`config.mk`:
```
export PLATFORM = ihp-sg13g2
export DESIGN_NAME = operand_entry_fsm_flat
export DESIGN_NICKNAME = d
export VERILOG_FILES = /design/src/rtl/operand_entry_fsm_if.sv /design/src/rtl/operand_entry_fsm.sv /design/src/flat_wrapper.sv
export SDC_FILE = /design/constraint.sdc
export NUM_CORES = 1
export LEC_CHECK = 0
export BUFFER_PORTS_ARGS = -buffer_cell sg13g2_buf_2
export CAP_MARGIN = 10
export CORE_ASPECT_RATIO = 1.5
export CORE_MARGIN = 22
export CORE_UTILIZATION = 58
export DETAILED_ROUTE_END_ITERATION = 8
export PLACE_DENSITY = 0.8
export SLEW_MARGIN = 20
export SYNTH_ARGS = -nofsm -noshare
export SYNTH_HDL_FRONTEND = slang
export SYNTH_SLANG_ARGS = --single-unit
```
`constraint.sdc`:
```
create_clock -name CLOCK_50 -period 1.1 [get_ports CLOCK_50]
set_input_delay 0.22 -clock CLOCK_50 [delete_from_list [all_inputs] [get_ports CLOCK_50]]
set_output_delay 0.22 -clock CLOCK_50 [all_outputs]
set_load 0.02 [all_outputs]
```
`src/rtl/operand_entry_fsm_if.sv`:
```
// Switch/key inputs and registered adder-operand outputs of the operand entry front end.
interface operand_entry_fsm_if #(
    parameter int unsigned WIDTH = 4
);
    logic [WIDTH-1:0] sw_data;
    logic             sw_cin;
    logic             key_enter_n;
    logic             key_clear_n;
    logic [WIDTH-1:0] op_a;
    logic [WIDTH-1:0] op_b;
    logic             cin_out;
    logic             result_valid;
    logic [1:0]       state_code;

    modport master (
        output sw_data, sw_cin, key_enter_n, key_clear_n,
        input  op_a, op_b, cin_out, result_valid, state_code
    );

    modport slave (
        input  sw_data, sw_cin, key_enter_n, key_clear_n,
        output op_a, op_b, cin_out, result_valid, state_code
    );
endinterface

```
`src/rtl/operand_entry_fsm.sv`:
```
// Debounced two-key operand entry: captures A, then B and carry-in, and holds them for the adder.
module operand_entry_fsm #(
    parameter int unsigned WIDTH           = 4,
    parameter int unsigned DEBOUNCE_CYCLES = 500000
) (
    input  logic             CLOCK_50,
    input  logic             Resetn,
    operand_entry_fsm_if.slave bus
);
    localparam int unsigned CNT_W = (DEBOUNCE_CYCLES > 1) ? $clog2(DEBOUNCE_CYCLES) : 1;
    localparam logic [CNT_W-1:0] CNT_LAST = CNT_W'(DEBOUNCE_CYCLES - 1);

    typedef enum logic [1:0] {
        LOAD_A = 2'd0,
        LOAD_B = 2'd1,
        SHOW   = 2'd2
    } state_t;

    // Bit 0 is the enter key, bit 1 the clear key.
    logic [1:0]       key_raw;
    logic [1:0]       sync1;
    logic [1:0]       sync2;
    logic [1:0]       deb;
    logic [1:0]       prev;
    logic [1:0]       press;
    logic [CNT_W-1:0] cnt [2];
    logic             enter_ev;
    logic             clear_ev;

    state_t           state;
    logic [WIDTH-1:0] op_a_q;
    logic [WIDTH-1:0] op_b_q;
    logic             cin_q;
    logic             valid_q;

    assign key_raw = {bus.key_clear_n, bus.key_enter_n};

    // Synchronize, then accept a new level only after it has been stable for DEBOUNCE_CYCLES.
    always_ff @(posedge CLOCK_50 or negedge Resetn) begin
        if (!Resetn) begin
            sync1 <= '1;
            sync2 <= '1;
            deb   <= '1;
            prev  <= '1;
            for (int k = 0; k < 2; k++) cnt[k] <= '0;
        end else begin
            sync1 <= key_raw;
            sync2 <= sync1;
            prev  <= deb;
            for (int k = 0; k < 2; k++) begin
                if (sync2[k] == deb[k]) begin
                    cnt[k] <= '0;
                end else if (cnt[k] == CNT_LAST) begin
                    deb[k] <= sync2[k];
                    cnt[k] <= '0;
                end else begin
                    cnt[k] <= cnt[k] + CNT_W'(1);
                end
            end
        end
    end

    assign press    = prev & ~deb;
    assign enter_ev = press[0];
    assign clear_ev = press[1];

    // Entry sequencer; clear wins over enter, and the unused encoding recovers to LOAD_A.
    always_ff @(posedge CLOCK_50 or negedge Resetn) begin
        if (!Resetn) begin
            state   <= LOAD_A;
            op_a_q  <= '0;
            op_b_q  <= '0;
            cin_q   <= 1'b0;
            valid_q <= 1'b0;
        end else if (clear_ev) begin
            state   <= LOAD_A;
            op_a_q  <= '0;
            op_b_q  <= '0;
            cin_q   <= 1'b0;
            valid_q <= 1'b0;
        end else begin
            case (state)
                LOAD_A: begin
                    if (enter_ev) begin
                        op_a_q <= bus.sw_data;
                        state  <= LOAD_B;
                    end
                end
                LOAD_B: begin
                    if (enter_ev) begin
                        op_b_q  <= bus.sw_data;
                        cin_q   <= bus.sw_cin;
                        valid_q <= 1'b1;
                        state   <= SHOW;
                    end
                end
                SHOW: begin
                    if (enter_ev) begin
                        op_a_q  <= bus.sw_data;
                        op_b_q  <= '0;
                        cin_q   <= 1'b0;
                        valid_q <= 1'b0;
                        state   <= LOAD_B;
                    end
                end
                default: begin
                    state   <= LOAD_A;
                    op_a_q  <= '0;
                    op_b_q  <= '0;
                    cin_q   <= 1'b0;
                    valid_q <= 1'b0;
                end
            endcase
        end
    end

    assign bus.op_a         = op_a_q;
    assign bus.op_b         = op_b_q;
    assign bus.cin_out      = cin_q;
    assign bus.result_valid = valid_q;
    assign bus.state_code   = state;
endmodule

```
`src/flat_wrapper.sv`:
```
// flat-port wrapper written by rule: the top's interface ports become plain ports
module operand_entry_fsm_flat 
#(
    parameter int unsigned WIDTH           = 4,
    parameter int unsigned DEBOUNCE_CYCLES = 500000
)
  (CLOCK_50, Resetn, bus_sw_data, bus_sw_cin, bus_key_enter_n, bus_key_clear_n, bus_op_a, bus_op_b, bus_cin_out, bus_result_valid, bus_state_code);
  operand_entry_fsm_if #(.WIDTH(WIDTH)) bus_i ();
  input  logic CLOCK_50;
  input  logic Resetn;
  input wire logic [$bits(bus_i.sw_data)-1:0] bus_sw_data;
  input wire logic [$bits(bus_i.sw_cin)-1:0] bus_sw_cin;
  input wire logic [$bits(bus_i.key_enter_n)-1:0] bus_key_enter_n;
  input wire logic [$bits(bus_i.key_clear_n)-1:0] bus_key_clear_n;
  output wire logic [$bits(bus_i.op_a)-1:0] bus_op_a;
  output wire logic [$bits(bus_i.op_b)-1:0] bus_op_b;
  output wire logic [$bits(bus_i.cin_out)-1:0] bus_cin_out;
  output wire logic [$bits(bus_i.result_valid)-1:0] bus_result_valid;
  output wire logic [$bits(bus_i.state_code)-1:0] bus_state_code;
  assign bus_i.sw_data = bus_sw_data;
  assign bus_i.sw_cin = bus_sw_cin;
  assign bus_i.key_enter_n = bus_key_enter_n;
  assign bus_i.key_clear_n = bus_key_clear_n;
  assign bus_op_a = bus_i.op_a;
  assign bus_op_b = bus_i.op_b;
  assign bus_cin_out = bus_i.cin_out;
  assign bus_result_valid = bus_i.result_valid;
  assign bus_state_code = bus_i.state_code;
  operand_entry_fsm #(.WIDTH(WIDTH), .DEBOUNCE_CYCLES(DEBOUNCE_CYCLES)) u_core (.CLOCK_50(CLOCK_50), .Resetn(Resetn), .bus(bus_i));
endmodule
```
==> results of run 1 <==
==> routing by layer <==
| metal | part of all wire | vias to the layer above |
|---|---|---|
| Metal5 | 0 | - |
| Metal4 | 0.025 | 0 |
| Metal3 | 0.34 | 36 |
| Metal2 | 0.63 | 925 |
| Metal1 | - | 1085 |
==> logic make-up (layout without fill, tap and decap cells) <==
group,count (synthesis),after routing,synth area share
XOR/XNOR,34,34,0.1022
multiplexers,2,2,0.007516
buffers and inverters,29,107,0.03683
AND/OR/NAND/NOR,117,117,0.2183
AO/OA/AOI/OAI,23,23,0.04657
flip-flops,58,58,0.5885
==> timing repair <==
item                       in CTS  in global routing
hold buffers                    2                  0
hold endpoints to repair        2                  0
setup endpoints to repair       0                 17
gates resized for setup         0                  5
==> flip-flops by register name, indices dropped and copies added, names as in the netlist <==
name                     count
u_core.deb                   2
u_core.bus.op_b              4
u_core.sync1                 2
u_core.bus.op_a              4
u_core.prev                  2
u_core.sync2                 2
u_core.bus.cin_out           1
u_core.cnt                  38
u_core.bus.result_valid      1
u_core.bus.state_code        2
==> cell usage after synthesis (4+ instances only) <==
| cell | number | area share |
|---|---|---|
| xnor2_1 | 22 | 0.066 |
| or3_1 | 4 | 0.011 |
| buf_2 | 4 | 0.0075 |
| a21oi_1 | 5 | 0.0094 |
| a22oi_1 | 4 | 0.0090 |
| dfrbpq_1 | 58 | 0.59 |
| nand4_1 | 12 | 0.027 |
| nand3_1 | 8 | 0.015 |
| nor2_1 | 38 | 0.057 |
| o21ai_1 | 12 | 0.023 |
| nor2b_1 | 5 | 0.0094 |
| nor4_1 | 12 | 0.027 |
| nand2_1 | 17 | 0.026 |
| nand2b_1 | 6 | 0.011 |
| xor2_1 | 12 | 0.036 |
| nor3_1 | 7 | 0.013 |
| inv_1 | 22 | 0.025 |
==> layout by cell type, fill, tap and decap left out, drive strengths merged <==
cell	synthesis	routed
a21oi	5	5
nand3	8	8
inv	22	28
buf	7	77
nand2b	6	6
dlygate4sd3	0	2
dfrbpq	58	58
nor2b	5	5
a21o	1	1
nor3	7	7
or2	1	1
a22oi	4	4
mux2	2	2
nand2	17	17
nand4	12	12
xnor2	22	22
xor2	12	12
nor2	38	38
and2	1	1
or3	4	4
or4	3	3
and4	3	3
a221oi	1	1
o21ai	12	12
nor4	12	12
==> worst min-delay path by stage <==
stage / from / to / slack (ns) / depth (start not counted)
after floorplan: u_core.sync1[0] / u_core.sync2[0] / 0.18 / 0
after global placement: u_core.sync1[1] / u_core.sync2[1] / 0.19 / 0
after detailed placement: u_core.sync1[1] / u_core.sync2[1] / 0.18 / 0
after CTS: bus_sw_data[3] / u_core.bus.op_b[3] / 0.05 / 3
after global routing: bus_sw_data[3] / u_core.bus.op_b[3] / 0.05 / 3
final: bus_sw_data[3] / u_core.bus.op_b[3] / 0.06 / 3
==> layout make-up <==
| class | instances | area (µm²) | share of cell area |
|---|---|---|---|
| inverters | 22 | 119.8 | 0.02083 |
| clock buffers | 17 | 391.9 | 0.06818 |
| flip-flops and latches | 58 | 2841 | 0.4943 |
| clock inverters | 6 | 32.66 | 0.005682 |
| multi-input cells | 176 | 1822 | 0.3169 |
| repair buffers | 62 | 540.7 | 0.09407 |
==> metrics by stage <==
step / instance area (µm²) / hold slack [ns]
after floorplan: 4828 / 0.1836
after global placement: 5273 / 0.1894
after detailed placement: 5273 / 0.1848
after CTS: 5730 / 0.05200
after global routing: 5748 / 0.05153
final: 5748 / 0.06353
==> tightest hold or removal path: cells and delay by family <==
kind,cells,cell delay (ns)
compound gates,1,0.04
buf+inv,1,0.06
simple gates,1,0.03
==> power by group through the flow <==
stage	Combinational [mW]	Clock, mW	Sequential (mW)
finish	0.0977	1.69	2.86
global route	0.108	1.81	2.86
CTS	0.0981	1.72	2.86
detailed placement	0.0926	0	2.89
global placement	0.0909	0	2.89
floorplan	0.0258	0	2.89
==> flow_metrics.tcl, run 1 <==
set metrics [dict create \
    status "finished with violations" \
    violations "max-fanout violations" \
    place_hpwl_um 5489 \
    drv_cap 0 \
    pre_cts_ws_ns 0.02958 \
    drtIter0Drc 88 \
    ant_nets 0 \
    instances_no_fill 341 \
    rr_startpoint "u_core.cnt[6]" \
    pwr-share-seq 0.615 \
    path_clk_slew_ns 0.03 \
    worst_slack_ns 0.05467 \
    fillers 355 \
    insertedDiodeCount 0 \
    wl_per_cell_um 21.66 \
    root_buffer "buf_4" \
    fanout_violations 1 \
    rsz0062_at_grt "yes" \
    start_util 0.5920 \
    grt_use_metal4 0 \
    die_w_um 118.5 \
    clk_path_buf_depth 2 \
    critPathLaunchType "register" \
    cp-startpoint "u_core.cnt[6]" \
    syn-num-nets 272 \
    p_per_area_nw_per_um2 809.0 \
    ys.flop_type "dfrbpq_1" \
    grt_util_metal2 0.1796 \
    insertion_delay_ns 0.32 \
    finClkSkew_ns 0.004427 \
    switching_share 0.1407 \
    clock_sinks 58 \
    p_comb_frac 0.021 \
    drc 0 \
    firstDrtPassIters 4 \
    min_path_type "input port to register" \
    p_leak_nw 185.4 \
    wl_metal2_um 4669 \
    die_y_um 155.7 \
    wl_um 7387 \
    cts_made_buffers 17 \
    ys_types 26 \
    synth_warnings 1 \
    ios 21 \
    worstPathArrival_ns 1.25 \
    crit_type "register to register" \
    port_buffers 20 \
    path_cells "nand4_1, buf_1, nor4_1, xnor2_1, nor2_1" \
    p_sw_mw 0.6544 \
    htree_num_levels 4 \
    num_vias 2046 \
    crit_fanout 8 \
    ys_seq_area_frac 0.5885 \
    grt_pass1_vias 2016 \
    nWellTaps 0 \
    die-area_um2 18460 \
    synth_seq_cells 58 \
    slew_violations 0 \
    fin_tns_setup_ns 0 \
    timing.final.crit_share 0.9503 \
    path_depth 5 \
    grt_remaining_overflow 0 \
    slew_headroom 0.8414 \
    dr_wl_metal4_um 184 \
    ff2ff_path_depth 5 \
    utilization 0.7048 \
    worstSetupEndpointType "register" \
    grt_pass1_wl_um 12120 \
    final-setup-viol-count 0 \
    critPathBufInv 1 \
    grt_max_degree 17 \
    core_um2 8156 \
    routabilityCongestion 0.4725 \
    num_rows 29 \
    r2r-end "u_core.cnt[14]" \
    worst_ir_drop_vdd_mv 14.89 \
    hold_viol_final 0 \
    syn_to_final_growth_pct 19.05 \
    worst_pin_slew_ns 0.3978 \
    critPathRequiredTime_ns 1.30 \
    period_needed_ns 1.045 \
    grt_use_metal3 0.07522 \
    avgSynthCellArea_um2 18.36 \
    via_per_inst 6.000 \
    p_int_mw 3.996 \
    endpoint "u_core.cnt[14]" \
    antenna_found_initial 0 \
    synth_area_um2 4828 \
    slowest_delay_ns 0.22 \
    cp_top_family "simple AND/OR/NAND/NOR gates" \
    pwr-share-clk 0.364 \
    nets 346 \
    critical-path-slowest-cell "dfrbpq_1" \
    synth_cells 263 \
    total_power_mw 4.650 \
    cts_setup_buffers 0 \
    grtUsageTotal 0.06015 \
    regToRegSetupSlack_ns 0.05 \
    drive_gt1_frac 0.1496 \
    dr_wl_metal3_um 2533 \
    top_usage_layer "Metal2" \
    cts_tree "done" \
    dp_cells 316 \
    clock.fmax_ghz 0.9566 \
]
Note: power is estimated with default switching activity, not from simulation.
==> run 2: changes to the inputs <==
Settings changed: REMOVE_ABC_BUFFERS set to 1.
==> run 2 against run 1 <==
Net effect: the flow still finishes with violations (max-fanout violations); sequential power hardly changed; sequential share of layout area is 0.28 points lower; cell area is 0.69% higher; critical path depth is 1 lower; worst hold slack worse by 0.0019 ns; wire length decreased by 1.0%; setup slack gained 0.0011 ns; first-iteration DRC count rose by 51%; power increased by 0.18%.
==> flow_metrics.tcl, run 2 (synthesized netlist as in run 1, its figures left out) <==
set metrics [dict create \
    violations "max-fanout violations" \
    drive_gt1_frac 0.1681 \
    drv_cap 0 \
    path_clk_slew_ns 0.03 \
    dpl_cell_area_um2 5242 \
    fin_tns_setup_ns 0 \
    firstDrtPassIters 4 \
    layout_common_cells "dfrbpq_1, nor2_1, buf_1, inv_1, buf_2" \
    hold_viol_final 0 \
    status "finished with violations" \
    syn_to_final_growth_pct 19.88 \
    rr_startpoint "u_core.cnt[1]" \
    drtIter0Drc 133 \
    p_sw_mw 0.6658 \
    largest_reg_flops 38 \
    final-setup-viol-count 0 \
    r2r-end "u_core.deb[1]" \
    worstPathArrival_ns 1.25 \
    switching_share 0.1429 \
    routabilityCongestion 0.4861 \
    cts_tree "done" \
    grtUsageTotal 0.05886 \
    num_rows 29 \
    root_buffer "buf_4" \
    p_per_area_nw_per_um2 804.9 \
    p_int_mw 3.993 \
    regToRegSetupSlack_ns 0.06 \
    via_per_inst 6.091 \
    p_comb_frac 0.020 \
    p_leak_nw 183.5 \
    holdPathStages 3 \
    start_util 0.5920 \
    die_y_um 155.7 \
    final_cell_area_um2 5788 \
    pwr-share-clk 0.366 \
    grt_max_degree 17 \
    clk_path_buf_depth 2 \
    fanout_violations 1 \
    wl_per_cell_um 21.57 \
    grt_remaining_overflow 0 \
    rsz0062_at_grt "yes" \
    htree_num_levels 4 \
    ff2ff_path_depth 4 \
    timing.final.crit_share 0.9493 \
    holdPathEnd "u_core.bus.cin_out" \
    die-area_um2 18460 \
    slew_violations 0 \
    critPathLaunchType "register" \
    grt_pass1_wl_um 12030 \
    finClkSkew_ns 0.003407 \
    pwr-share-seq 0.614 \
    period_needed_ns 1.044 \
    crit_fanout 5 \
    worstSetupEndpointType "register" \
    worst_pin_slew_ns 0.2718 \
    drc 0 \
    antenna_found_initial 0 \
    place_hpwl_um 5280 \
    grt_pass1_vias 2093 \
    slew_headroom 0.8916 \
    nets 344 \
    pre_cts_ws_ns 0.03042 \
    die_w_um 118.5 \
    critPathRequiredTime_ns 1.31 \
    port_buffers 20 \
    min_path_type "input port to register" \
    total_power_mw 4.659 \
    cts_setup_buffers 0 \
    nWellTaps 0 \
    insertedDiodeCount 0 \
    crit_type "register to register" \
    core_um2 8156 \
    ant_nets 0 \
    layout_commonest_cell "dfrbpq_1" \
    clock.fmax_ghz 0.9577 \
    insertion_delay_ns 0.33 \
    top_register "u_core.cnt" \
    wl_um 7313 \
    clock_sinks 58 \
    worst_slack_ns 0.05581 \
    hold_start "bus_sw_cin" \
    worst_ir_drop_vdd_mv 3.195 \
    fillers 358 \
    cts_made_buffers 17 \
    num_vias 2065 \
    ios 21 \
]
-- run 2: cell types whose count changed in the layout (fill, tap and decap cells not counted), sizes merged --
cell  delta
buf      -2
-- run 2: how the worst max path moves through the flow --
| stage | from | depth (start not counted) | slack, ns | endpoint |
|---|---|---|---|---|
| after global placement | u_core.cnt[5] | 5 | 0.06 | u_core.cnt[13] |
| after floorplan | u_core.cnt[0] | 4 | -0.07 | u_core.cnt[17] |
| after global routing | u_core.cnt[31] | 4 | -0.02 | u_core.cnt[36] |
| final | u_core.cnt[1] | 4 | 0.06 | u_core.deb[1] |
| after detailed placement | u_core.cnt[21] | 5 | 0.03 | u_core.cnt[35] |
| after CTS | u_core.cnt[21] | 5 | 0.005 | u_core.cnt[35] |
-- run 2: metal layers --
metal   routed length [µm]  global-route usage  vias up
Metal4                 165                   0        0
Metal2                4259              0.1648      939
Metal3                2888             0.08183       41
Metal5                   0                   0        -
Metal1                   -                   -     1085
-- run 2: final cells by class --
class | count | area, µm² | area share
clock inverters | 6 | 32.66 | 0.005643
inverters | 22 | 119.8 | 0.02069
repair buffers | 60 | 511.7 | 0.08840
clock buffers | 17 | 391.9 | 0.06771
multi-input cells | 176 | 1887 | 0.3260
flip-flops and latches | 58 | 2845 | 0.4915
-- run 2: worst max-delay path, cell delays in order, from the launching register on --
cell and delay, ns:
dfrbpq_1 0.22, and4_2 0.24, nand4_1 0.16, nor2_1 0.13, mux2_1 0.18
-- run 2: power groups by stage --
stage               sequential [mW]  combinational [mW]  clock, mW
floorplan                      2.89              0.0238          0
global placement               2.89              0.0865          0
detailed placement             2.89              0.0873          0
CTS                            2.86              0.0922       1.73
global route                   2.86               0.102       1.80
finish                         2.86              0.0917       1.71
-- run 2: stage by stage --
stage	hold slack (ns)	utilization	std cells
floorplan	0.1836	-	256
global placement	0.1840	0.6427	314
detailed placement	0.1842	0.6427	314
CTS	0.05223	0.6988	339
global route	0.05350	0.7097	339
finish	0.06159	0.7097	339
-- run 2: timing repair --
| action | 4_1_cts | 5_1_grt |
|---|---|---|
| hold buffers | 2 | 0 |
| setup endpoints to repair | 0 | 19 |
| gates resized for setup | 0 | 14 |
| hold endpoints to repair | 2 | 0 |
